==> src/rtl/contador_modo.sv <==
// Four-mode register: up/down counter bounded by MAX, or left/right shift register.
// Load wins over enable. wrap is a registered pulse. tc and serial_out follow the current mode.
module contador_modo #(
   parameter int unsigned          WIDTH = 4,
   parameter logic [WIDTH-1:0]     MAX   = '1
) (
   input  logic             clk,
   input  logic             reset,
   input  logic             enable,
   input  logic [1:0]       mode,
   input  logic             load,
   input  logic [WIDTH-1:0] load_value,
   input  logic             serial_in,
   output logic [WIDTH-1:0] count,
   output logic             tc,
   output logic             wrap,
   output logic             serial_out
);

   localparam logic [1:0] MODE_UP    = 2'b00;
   localparam logic [1:0] MODE_DOWN  = 2'b01;
   localparam logic [1:0] MODE_SHL   = 2'b10;
   localparam logic [1:0] MODE_SHR   = 2'b11;

   logic [WIDTH-1:0] count_next;
   logic             wrap_next;

   always_comb begin
      count_next = count;
      wrap_next  = 1'b0;
      if (load) begin
         // The counting modes clamp to MAX. The shift modes take the raw pattern.
         if (!mode[1] && (load_value > MAX))
            count_next = MAX;
         else
            count_next = load_value;
      end else if (enable) begin
         case (mode)
            MODE_UP: begin
               if (count >= MAX) begin
                  count_next = '0;
                  wrap_next  = 1'b1;
               end else begin
                  count_next = count + 1'b1;
               end
            end
            MODE_DOWN: begin
               if (count == '0) begin
                  count_next = MAX;
                  wrap_next  = 1'b1;
               end else begin
                  count_next = count - 1'b1;
               end
            end
            MODE_SHL: count_next = {count[WIDTH-2:0], serial_in};
            MODE_SHR: count_next = {serial_in, count[WIDTH-1:1]};
            default:  count_next = count;
         endcase
      end
   end

   always_ff @(posedge clk or posedge reset) begin
      if (reset) begin
         count <= '0;
         wrap  <= 1'b0;
      end else begin
         count <= count_next;
         wrap  <= wrap_next;
      end
   end

   always_comb begin
      tc         = 1'b0;
      serial_out = 1'b0;
      case (mode)
         MODE_UP:   tc = (count >= MAX);
         MODE_DOWN: tc = (count == '0);
         MODE_SHL:  serial_out = count[WIDTH-1];
         MODE_SHR:  serial_out = count[0];
         default: begin
            tc         = 1'b0;
            serial_out = 1'b0;
         end
      endcase
   end

endmodule

==> config.mk <==
export PLATFORM = asap7
export DESIGN_NAME = contador_modo
export DESIGN_NICKNAME = d
export VERILOG_FILES = /design/src/rtl/contador_modo.sv
export SDC_FILE = /design/constraint.sdc
export NUM_CORES = 1
export LEC_CHECK = 0
export BUFFER_PORTS_ARGS = -buffer_cell BUFx2_ASAP7_75t_R
export CAP_MARGIN = 10
export CORE_AREA = 0.5 0.5 4.6 4.8
export CORNER = BC
export DETAILED_ROUTE_END_ITERATION = 8
export DIE_AREA = 0 0 5.1 5.3
export PLACE_DENSITY_LB_ADDON = 0.1
export REMOVE_ABC_BUFFERS = 1
export SLEW_MARGIN = 20
export SYNTH_ARGS = -nofsm -noshare
export SYNTH_HDL_FRONTEND = slang
export SYNTH_SLANG_ARGS = --single-unit
==> constraint.sdc <==
# times in ps, capacitances in fF
create_clock -name clk -period 340 [get_ports clk]
set_clock_uncertainty 20 [all_clocks]
set_input_delay 68 -clock clk [delete_from_list [all_inputs] [get_ports clk]]
set_output_delay 68 -clock clk [all_outputs]
set_load 1 [all_outputs]
== Yosys cells after proc, flatten, opt, wreduce, memory -nomap -nowiden ==
Cells that the tools add are included.
W data, S select, Z words.
Operators by class
  equal/unequal tests: 3
  multiplexer cells: 12
  reduce and logical (&&, ||, !) cells: 3
  $add $sub $neg: 2
  $lt $le $gt $ge: 1
Operators by type and width (count)
  $mux W4: 4
  $pmux W4 S4: 1
  $pmux W1 S2: 3
  $add A4 B1 Y4 const B: 1
  $eq A2 B2 Y1 const B: 2
  $ge A4 B4 Y1 const B: 1
  $logic_not A4 Y1: 1
  $mux W1: 4
  $sub A4 B1 Y4 const B: 1
  $eq A2 B1 Y1 const B: 1
  $logic_not A2 Y1: 1
  $reduce_bool A2 Y1: 1
Storage, ports and cells
  word-level logic and storage cells: 23
  flip-flop bits (word level): 5
  input bits: 11
  output and inout port bits: 7

== Longest topological paths before layout ==
Gate-level depths: netlist (run 1).
  depth after elaboration: 5
  depth in mapped cells: 5
  depth with buffers taken out: 4

== Worst setup path after synthesis (run 1) ==
No wires, ideal clock.
  path kind: input port to output port
  start point: input mode[0]
  end point: output tc
  slack: 133.0 ps
  buffers on the path: 0
  stages on the path: 3
  data arrival time: 119.0 ps
  required time: 252.0 ps
  path through: AND5x1 > INVx1 > AOI21x1
Between the ends
  cells in the longest elaborated chain, start to end: 2
  elaborated cells on any way between the ends: 3
Ends and longest elaborated chain
  from (decl): RTL line 10  | input logic [1:0] mode,
  $eq A2 B1 Y1 or $logic_not A2 Y1 (tied branches): RTL line 75  | case (mode)
  $pmux W1 S2 *: RTL line 75
  to (decl): RTL line 15  | output logic tc,
Every way passes the cells marked *; elsewhere a longest branch is shown, timed or not.

== Final worst setup path (run 1) ==
  start point: register count[2]
  end point: output tc
Between the ends
  cells in the longest elaborated chain, start to end: 2
  elaborated cells on any way between the ends: 3
Ends and longest elaborated chain
  from (decl): RTL line 14  | output logic [WIDTH-1:0] count,
  from (signal assigned): RTL line 67  | count <= count_next;
  $ge A4 B4 Y1 or $logic_not A4 Y1 (tied branches): RTL line 76, 77
  $pmux W1 S2 *: RTL line 75
Marks and branches as above.

==> results.cfg, run 1 <==
[finish]
multiInputGateArea_um2 = 5.15
final_util_pct = 62.5
seq_area_um2 = 1.90
antenna_cells = 0
fin_cells = 121
drive_gt1_share_pct = 38.5
area_growth_pct = 21.4
final_cell_area_um2 = 10.2
final_nets = 103
fillers = 119

[grt]
grt_pass1_wl_um = 250
grt.overflow.total = 0
track_usage_pct = 7.59
grt_pass1_vias = 665
grt_max_degree = 14

[routing]
drt_pass1_iterations = 2
route.detailed.drc = 0
drtAntennaViolNets = 0
via_per_inst = 5.74
vias = 695
finalWirelength_um = 149
wl_per_cell_um = 1.23
drt_iter0_drc = 18

[critical_path]
cpPeakStageDelay_ps = 68
crit_arrival_ps = 175
cp_common_cell = OR3x1
crit_family = flip-flops
start_kind = flip-flop
worstPathCellList = OR3x1 > OR3x1 > AOI21x1 > BUFx2
endpoint_kind = output pin
cp.required_ps = 252
cpMaxStageDelayCell = DFFASRHQNx1
startpoint = count[2]$_DFFE_PP0P_
critPathBufInv = 1
crit_type = reg2out
r2r-start = count[2]$_DFFE_PP0P_
crit_path_max_fanout = 12

[logic_synthesis]
synth-seq-cells = 5
synthFlopType = DFFASRHQNx1
synth_warnings = 1
ys_seq_area_share_pct = 22.5
avgSynthCellArea_um2 = 0.117
ys_types = 28
synth_area_um2 = 8.44
async_reset_ff_share_pct = 100
netlist_instances = 72

[placement]
dp_cells = 117
place_worst_setup_slack_ps = 86.1
gp_congestion = 0.507
place_hpwl_um = 122
placed_area_um2 = 9.96
port_buffers = 17

[cts]
clock_latency_ps = 26
root_buffer = BUFx2
cts_tree = done
h-tree-depth = 1
postCtsSetupBuffers = 0
cts_resized = 0
cts_buffer_depth = 2
cts.reportedPaths.clkPinSlew_ps = 9
numCtsBuffers = 3
hold_buffers = 0
clock-sinks = 5

[floorplanning]
io_pins = 18
dieArea_um2 = 27.0
die_width_um = 5.10
core_area_um2 = 16.4
initial_core_util_pct = 51.5
fp.dieH_um = 5.30
num_rows = 15

[sta]
setup_ws_ps = 76.9
setup_viol = 0
tightest_slew_ps = 70.8
min_period_over_period_pct = 77.4
slew_headroom_pct = 77.9
hold_slack_ps = 25.0
hold_violations = 0
timing.fmax_ghz = 3.80
finalSetupTns_ps = 0
drv_slew = 0
period_minus_slack_ps = 263
rsz0062_at_grt = false

[pwr]
power_uw = 82.4
cellPowerDensity_nw_per_um2 = 8030
ir_drop_uv = 2380
p_leak_nw = 5.07

[hold_path]
hold_path_class = in2async

[run_status]
status = finished, final reports clean

[flow_run]
max_cap_violations = 0
-- kinds of logic (layout without fill, tap and decap cells) --
group	count (synthesis)	after routing	synth area share, %
AO/OA/AOI/OAI	17	17	25.4
AND/OR/NAND/NOR	28	28	31.8
XOR/XNOR	2	2	3.80
other	1	5	0.518
buffers and inverters	19	34	16.1
flip-flops	5	5	22.5
-- cell usage in the layout, fill, tap and decap left out, drive strengths merged --
master     Yosys  layout
BUF            6      21
INV           13      13
OR3            9       9
NAND2          6       6
DFFASRHQN      5       5
TIEHI          1       5
AO21           4       4
OA211          4       4
AND3           4       4
AND2           2       2
XNOR2          2       2
NOR3           2       2
OR4            2       2
AOI21          2       2
OA21           1       1
OA31           1       1
OA22           1       1
NOR2           1       1
AO22           1       1
AND5           1       1
AND4           1       1
OAI21          1       1
AO31           1       1
AO221          1       1
-- power by group --
group | total [mW] | switching [mW] | internal [mW]
Sequential | 0.0262 | 0.00661 | 0.0196
Clock | 0.0239 | 0.00854 | 0.0154
Combinational | 0.0322 | 0.0146 | 0.0176
Total | 0.0824 | 0.0297 | 0.0526
-- worst paths after layout --
path                                   endpoint  cells after the start  slack [ps]
min                              wrap$_DFF_PP0_                      2          25
max                                          tc                      4          77
min reg2reg                count[3]$_DFFE_PP0P_                      3          58
max in group asynchronous  count[3]$_DFFE_PP0P_                      2         265
min in group clk           count[0]$_DFFE_PP0P_                      2          37
max reg2reg                      wrap$_DFF_PP0_                      4         151
-- synth_stat cells, types with 2 or more instances --
cell type / number / share of area (%)
AND2x2: 2 / 2.1
AND3x1: 3 / 3.1
AO21x1: 4 / 4.1
AOI21x1: 2 / 2.8
BUFx6f: 4 / 6.9
DFFASRHQNx1: 5 / 22
INVx1: 12 / 6.2
NAND2x1: 6 / 6.2
NOR3x1: 2 / 3.8
OA211x2: 4 / 5.5
OR3x1: 9 / 9.3
OR4x1: 2 / 2.4
XNOR2x2: 2 / 3.8
-- metal layers --
layer	GRT usage, %	wire, um
M7	0	0
M6	0	0
M5	3.49	6
M4	0.177	10
M3	15.9	80
M2	17.1	52
-- area by class of cell --
type,count,share of cell area (%)
multi-input combinational,47,50.2
tap,30,8.53
tie,5,2.13
sequential,5,18.5
clock buffer,4,2.84
timing repair buffer,17,12.1
inverter,13,5.69
-- sequential cells by signal (all words and copies together) (netlist names) --
name / count
count: 4
wrap: 1
-- worst reg2reg max path, stage by stage, from the launching register on --
cell,delay [ps]
DFFASRHQNx1,68
OR3x1,32
OR3x1,23
AOI21x1,11
AND3x2,22
Power figures use the tool's default switching activity.
==> run 2, diff against run 1 <==
--- a/config.mk
+++ b/config.mk
@@ -7,10 +7,10 @@
 export LEC_CHECK = 0
 export BUFFER_PORTS_ARGS = -buffer_cell BUFx2_ASAP7_75t_R
 export CAP_MARGIN = 10
-export CORE_AREA = 0.5 0.5 4.6 4.8
+export CORE_MARGIN = 0.5
+export CORE_UTILIZATION = 46
 export CORNER = BC
 export DETAILED_ROUTE_END_ITERATION = 8
-export DIE_AREA = 0 0 5.1 5.3
 export PLACE_DENSITY_LB_ADDON = 0.1
 export REMOVE_ABC_BUFFERS = 1
 export SLEW_MARGIN = 20
==> constraint.sdc (replaced) <==
# times in ps, capacitances in fF
create_clock -name clk -period 220 [get_ports clk]
set_clock_uncertainty 20 [all_clocks]
set_input_delay 44 -clock clk [delete_from_list [all_inputs] [get_ports clk]]
set_output_delay 44 -clock clk [all_outputs]
set_load 1 [all_outputs]
==> run 2 against run 1 <==
  * Global-route usage barely moved
  * Worst setup slack got worse by 71 ps
  * Clock-buffer cell count did not move
  * Via count rose by 4.9%
  * Register-to-register slack got worse by 100 ps
  * Cell count rose by 4.1%
  * Utilization rose by 0.16 points
  * Design area rose by 4.3%
  * Sequential share of layout area fell by 0.76 points
  * First-iteration DRC count fell by 11%
  * Critical path depth did not move
  * Non-clock buffer count rose by 5
  * Largest cell class unchanged
==> results.cfg, run 2 (synthesis results as in run 1) <==
[run_status]
status = finished, final reports clean

[finish]
final_nets = 108
drive_gt1_share_pct = 41.7
final_cell_area_um2 = 10.7
final_util_pct = 62.6
area_growth_pct = 26.6
largestRegisters = count x4, wrap x1
fin_cells = 126
mostFrequentLayoutCell = BUFx2
antenna_cells = 0
largest-register = count
largest_reg_flops = 4
final_cell_mix = 21 x BUFx2, 12 x INVx1, 9 x OR3x1

[pwr]
p_leak_nw = 5.41
ir_drop_uv = 3250
pwr-share-clk_pct = 28.4
power_frac_comb_pct = 46.9
intPower_uw = 85.4
power_uw = 134
power.switching_uw = 48.3
seq_power_share_pct = 24.7
sw_frac_of_total_pct = 36.1
cellPowerDensity_nw_per_um2 = 12500

[critical_path]
crit_family = simple AND/OR/NAND/NOR gates
cpPeakStageDelay_ps = 47
worstPathCellList = OR3x1 > OR3x1 > AOI21x1 > BUFx2
endpoint_kind = output pin
crit_path_max_fanout = 3
start_kind = flip-flop
crit_arrival_ps = 151
cp_common_cell = OR3x1
critPathBufInv = 1
cp.required_ps = 156
crit_type = reg2out
cpMaxStageDelayCell = DFFASRHQNx1

[placement]
place_hpwl_um = 131
port_buffers = 17
placed_area_um2 = 10.4
dp_cells = 122
place_worst_setup_slack_ps = 25.6
gp_congestion = 0.502

[floorplanning]
fp.dieH_um = 5.28
io_pins = 18
die_width_um = 5.28
initial_core_util_pct = 49.5
dieArea_um2 = 27.9
num_rows = 15
core_area_um2 = 17.1

[routing]
finalWirelength_um = 158
vias = 729
route.detailed.drc = 0
drtAntennaViolNets = 0
drt_iter0_drc = 16
via_per_inst = 5.79
drt_pass1_iterations = 2
wl_per_cell_um = 1.25

[cts]
postCtsSetupBuffers = 0
root_buffer = BUFx2
cts.reportedPaths.clkPinSlew_ps = 9
cts_tree = done
numCtsBuffers = 3
hold_buffers = 0
cts_resized = 0
clock-sinks = 5
clock_latency_ps = 26
cts_buffer_depth = 2
h-tree-depth = 1

[grt]
grt_pass1_vias = 704
grt_pass1_wl_um = 274
grt.overflow.total = 0
track_usage_pct = 7.62
grt_max_degree = 13

[sta]
setup_viol = 0
hold_violations = 0
min_period_over_period_pct = 97.5
tightest_slew_ps = 35.8
drv_slew = 0
finalSetupTns_ps = 0
period_minus_slack_ps = 215
rsz0062_at_grt = false
hold_slack_ps = 0.124
timing.fmax_ghz = 4.66
setup_ws_ps = 5.45
slew_headroom_pct = 88.8

[hold_path]
hold_path_class = in2async

[flow_run]
max_cap_violations = 0
run 2: cell types whose count changed in the layout (fill, tap and decap cells not counted), sizes merged:
| cell | previous run | this run |
|---|---|---|
| BUF | 21 | 26 |
run 2: power by group through the flow:
stage	logic, mW	clock network, mW	registers [mW]
after global routing	0.0654	0.0394	0.0332
after CTS	0.0629	0.0374	0.0330
after floorplan	0.0353	0	0.0392
after detailed placement	0.0628	0	0.0334
final	0.0627	0.0380	0.0330
after global placement	0.0623	0	0.0336
run 2: final cells by class:
type	instances	area, um^2
multi-input cells	47	5.15
repair buffers	22	1.68
inverters	13	0.583
clock buffers	4	0.292
well taps	30	0.875
fillers	115	6.37
flip-flops and latches	5	1.90
tie cells	5	0.219
run 2: per-layer routing:
| layer | global-route usage (%) | up-vias | wire length (um) |
|---|---|---|---|
| M1 | - | 289 | - |
| M2 | 16.8 | 388 | 59 |
| M3 | 15.3 | 39 | 82 |
| M4 | 0.773 | 13 | 8 |
| M5 | 4.48 | 0 | 7 |
| M6 | 0 | 0 | 0 |
| M7 | 0 | - | 0 |
run 2: final timing paths:
check / startpoint / end / slack (ps) / cells after the start
hold / removal: reset / count[2]$_DFFE_PP0P_ / 0.1 / 2
min in group clk: load_value[0] / count[0]$_DFFE_PP0P_ / 13 / 2
hold reg to reg: count[0]$_DFFE_PP0P_ / wrap$_DFF_PP0_ / 60 / 4
max in group asynchronous: reset / count[1]$_DFFE_PP0P_ / 169 / 2
setup / recovery: count[0]$_DFFE_PP0P_ / tc / 5 / 4
setup reg to reg: count[2]$_DFFE_PP0P_ / count[3]$_DFFE_PP0P_ / 49 / 5
==> run 3, diff against run 2 <==
--- a/config.mk
+++ b/config.mk
@@ -8,8 +8,9 @@
 export BUFFER_PORTS_ARGS = -buffer_cell BUFx2_ASAP7_75t_R
 export CAP_MARGIN = 10
 export CORE_MARGIN = 0.5
-export CORE_UTILIZATION = 46
+export CORE_UTILIZATION = 49
 export CORNER = BC
+export CTS_BUF_LIST = BUFx2_ASAP7_75t_R BUFx4_ASAP7_75t_R BUFx8_ASAP7_75t_R
 export DETAILED_ROUTE_END_ITERATION = 8
 export PLACE_DENSITY_LB_ADDON = 0.1
 export REMOVE_ABC_BUFFERS = 1
==> run 3 against run 2 <==
  * Combinational power grew 2%
  * Maximum frequency shrank 0.43%
  * Design area grew 0.82%
  * Hold slack gained 0.46 ps
  * Cell count grew 0.79%
  * Critical path type unchanged
  * Critical endpoint unchanged
  * Non-clock buffer count grew 1
  * Worst setup slack lost 0.93 ps
  * Clock power shrank 1%
  * Power grew 0.54%
==> results.cfg, run 3 (synthesis results as in run 1) <==
[finish]
largest_reg_flops = 4
drive_gt1_share_pct = 42.3
antenna_cells = 0
mostFrequentLayoutCell = BUFx2
largest-register = count
largestRegisters = count x4, wrap x1
area_growth_pct = 27.6
final_cell_mix = 21 x BUFx2, 12 x INVx1, 9 x OR3x1
fin_cells = 127
final_util_pct = 64.8
final_nets = 109

[cts]
cts_buffer_depth = 2
cts_resized = 0
root_buffer = BUFx2
cts.reportedPaths.clkPinSlew_ps = 9
postCtsSetupBuffers = 0
hold_buffers = 0
clock_latency_ps = 26
numCtsBuffers = 3
cts_tree = done
h-tree-depth = 1
clock-sinks = 5

[placement]
place_hpwl_um = 127
dp_cells = 122
port_buffers = 17
gp_congestion = 0.485

[critical_path]
crit_path_max_fanout = 3
endpoint_kind = output pin
start_kind = flip-flop
crit_arrival_ps = 151
cp.required_ps = 156
rr_worst_depth = 6
reg2reg_slack_ps = 40
crit_type = reg2out

[sta]
tightest_slew_ps = 34.1
rsz0062_at_grt = false
setup_viol = 0
hold_violations = 0
min_period_over_period_pct = 97.9
slew_headroom_pct = 89.3
period_minus_slack_ps = 215
drv_slew = 0
finalSetupTns_ps = 0
timing.fmax_ghz = 4.64

[floorplanning]
io_pins = 18
die_width_um = 5.15
num_rows = 15
core_area_um2 = 16.6
dieArea_um2 = 26.5
fp.dieH_um = 5.15
initial_core_util_pct = 50.8

[grt]
grt_pass1_wl_um = 251
grt_max_degree = 13
track_usage_pct = 7.33
grt.overflow.total = 0
grt_pass1_vias = 666

[routing]
route.detailed.drc = 0
drt_pass1_iterations = 3
via_per_inst = 5.54
drtAntennaViolNets = 0
vias = 704
drt_iter0_drc = 1
wl_per_cell_um = 1.20
finalWirelength_um = 152

[pwr]
ir_drop_uv = 3860
p_leak_nw = 5.48
cellPowerDensity_nw_per_um2 = 12500
power_uw = 134

[run_status]
status = finished, final reports clean

[hold_path]
hold_path_class = in2async

[flow_run]
max_cap_violations = 0
-- run 3: cell types whose count changed in the layout (fill, tap and decap cells not counted) --
cell,delta
BUFx3,+1
-- run 3: cell type report --
cell class | count | area [um^2]
clock buffer | 4 | 0.292
inverter | 13 | 0.583
tap | 30 | 0.875
fill | 106 | 5.85
tie | 5 | 0.219
sequential | 5 | 1.90
timing repair buffer | 23 | 1.76
multi-input combinational | 47 | 5.15
-- run 3: final timing paths --
check,from,to
hold / removal,reset,count[0]$_DFFE_PP0P_
hold reg to reg,count[3]$_DFFE_PP0P_,count[3]$_DFFE_PP0P_
min in group clk,load_value[0],count[0]$_DFFE_PP0P_
setup reg to reg,count[1]$_DFFE_PP0P_,count[2]$_DFFE_PP0P_
max in group asynchronous,reset,count[3]$_DFFE_PP0P_
setup / recovery,count[0]$_DFFE_PP0P_,tc
-- run 3: through the flow --
| stage | instance area (um^2) | hold slack, ps | setup WS [ps] |
|---|---|---|---|
| finish | 10.8 | 0.584 | 4.53 |
| global placement | 10.4 | 33.1 | 25.7 |
| detailed placement | 10.4 | 33.0 | 25.4 |
| global route | 10.8 | 1.15 | 0.748 |
| floorplan | 7.84 | 21.8 | 30.6 |
| CTS | 10.7 | 0.914 | 2.24 |
-- run 3: critical path, cell delays in order (launching register included) --
cell	delay, ps
DFFASRHQNx1	48
OR3x1	27
OR3x1	23
AOI21x1	11
BUFx2	16
-- run 3: layer usage --
metal	global-route usage [%]	up-vias	wire length [um]
M7	0	-	0
M6	0	0	0
M5	5.25	0	9
M4	0.634	15	8
M3	15.2	38	79
M2	14.7	360	54
M1	-	291	-
-- run 3: power breakdown --
group          switching (mW)  total [mW]  internal, mW
Combinational          0.0314      0.0638        0.0324
Sequential            0.00293      0.0332        0.0302
Clock                  0.0137      0.0375        0.0238
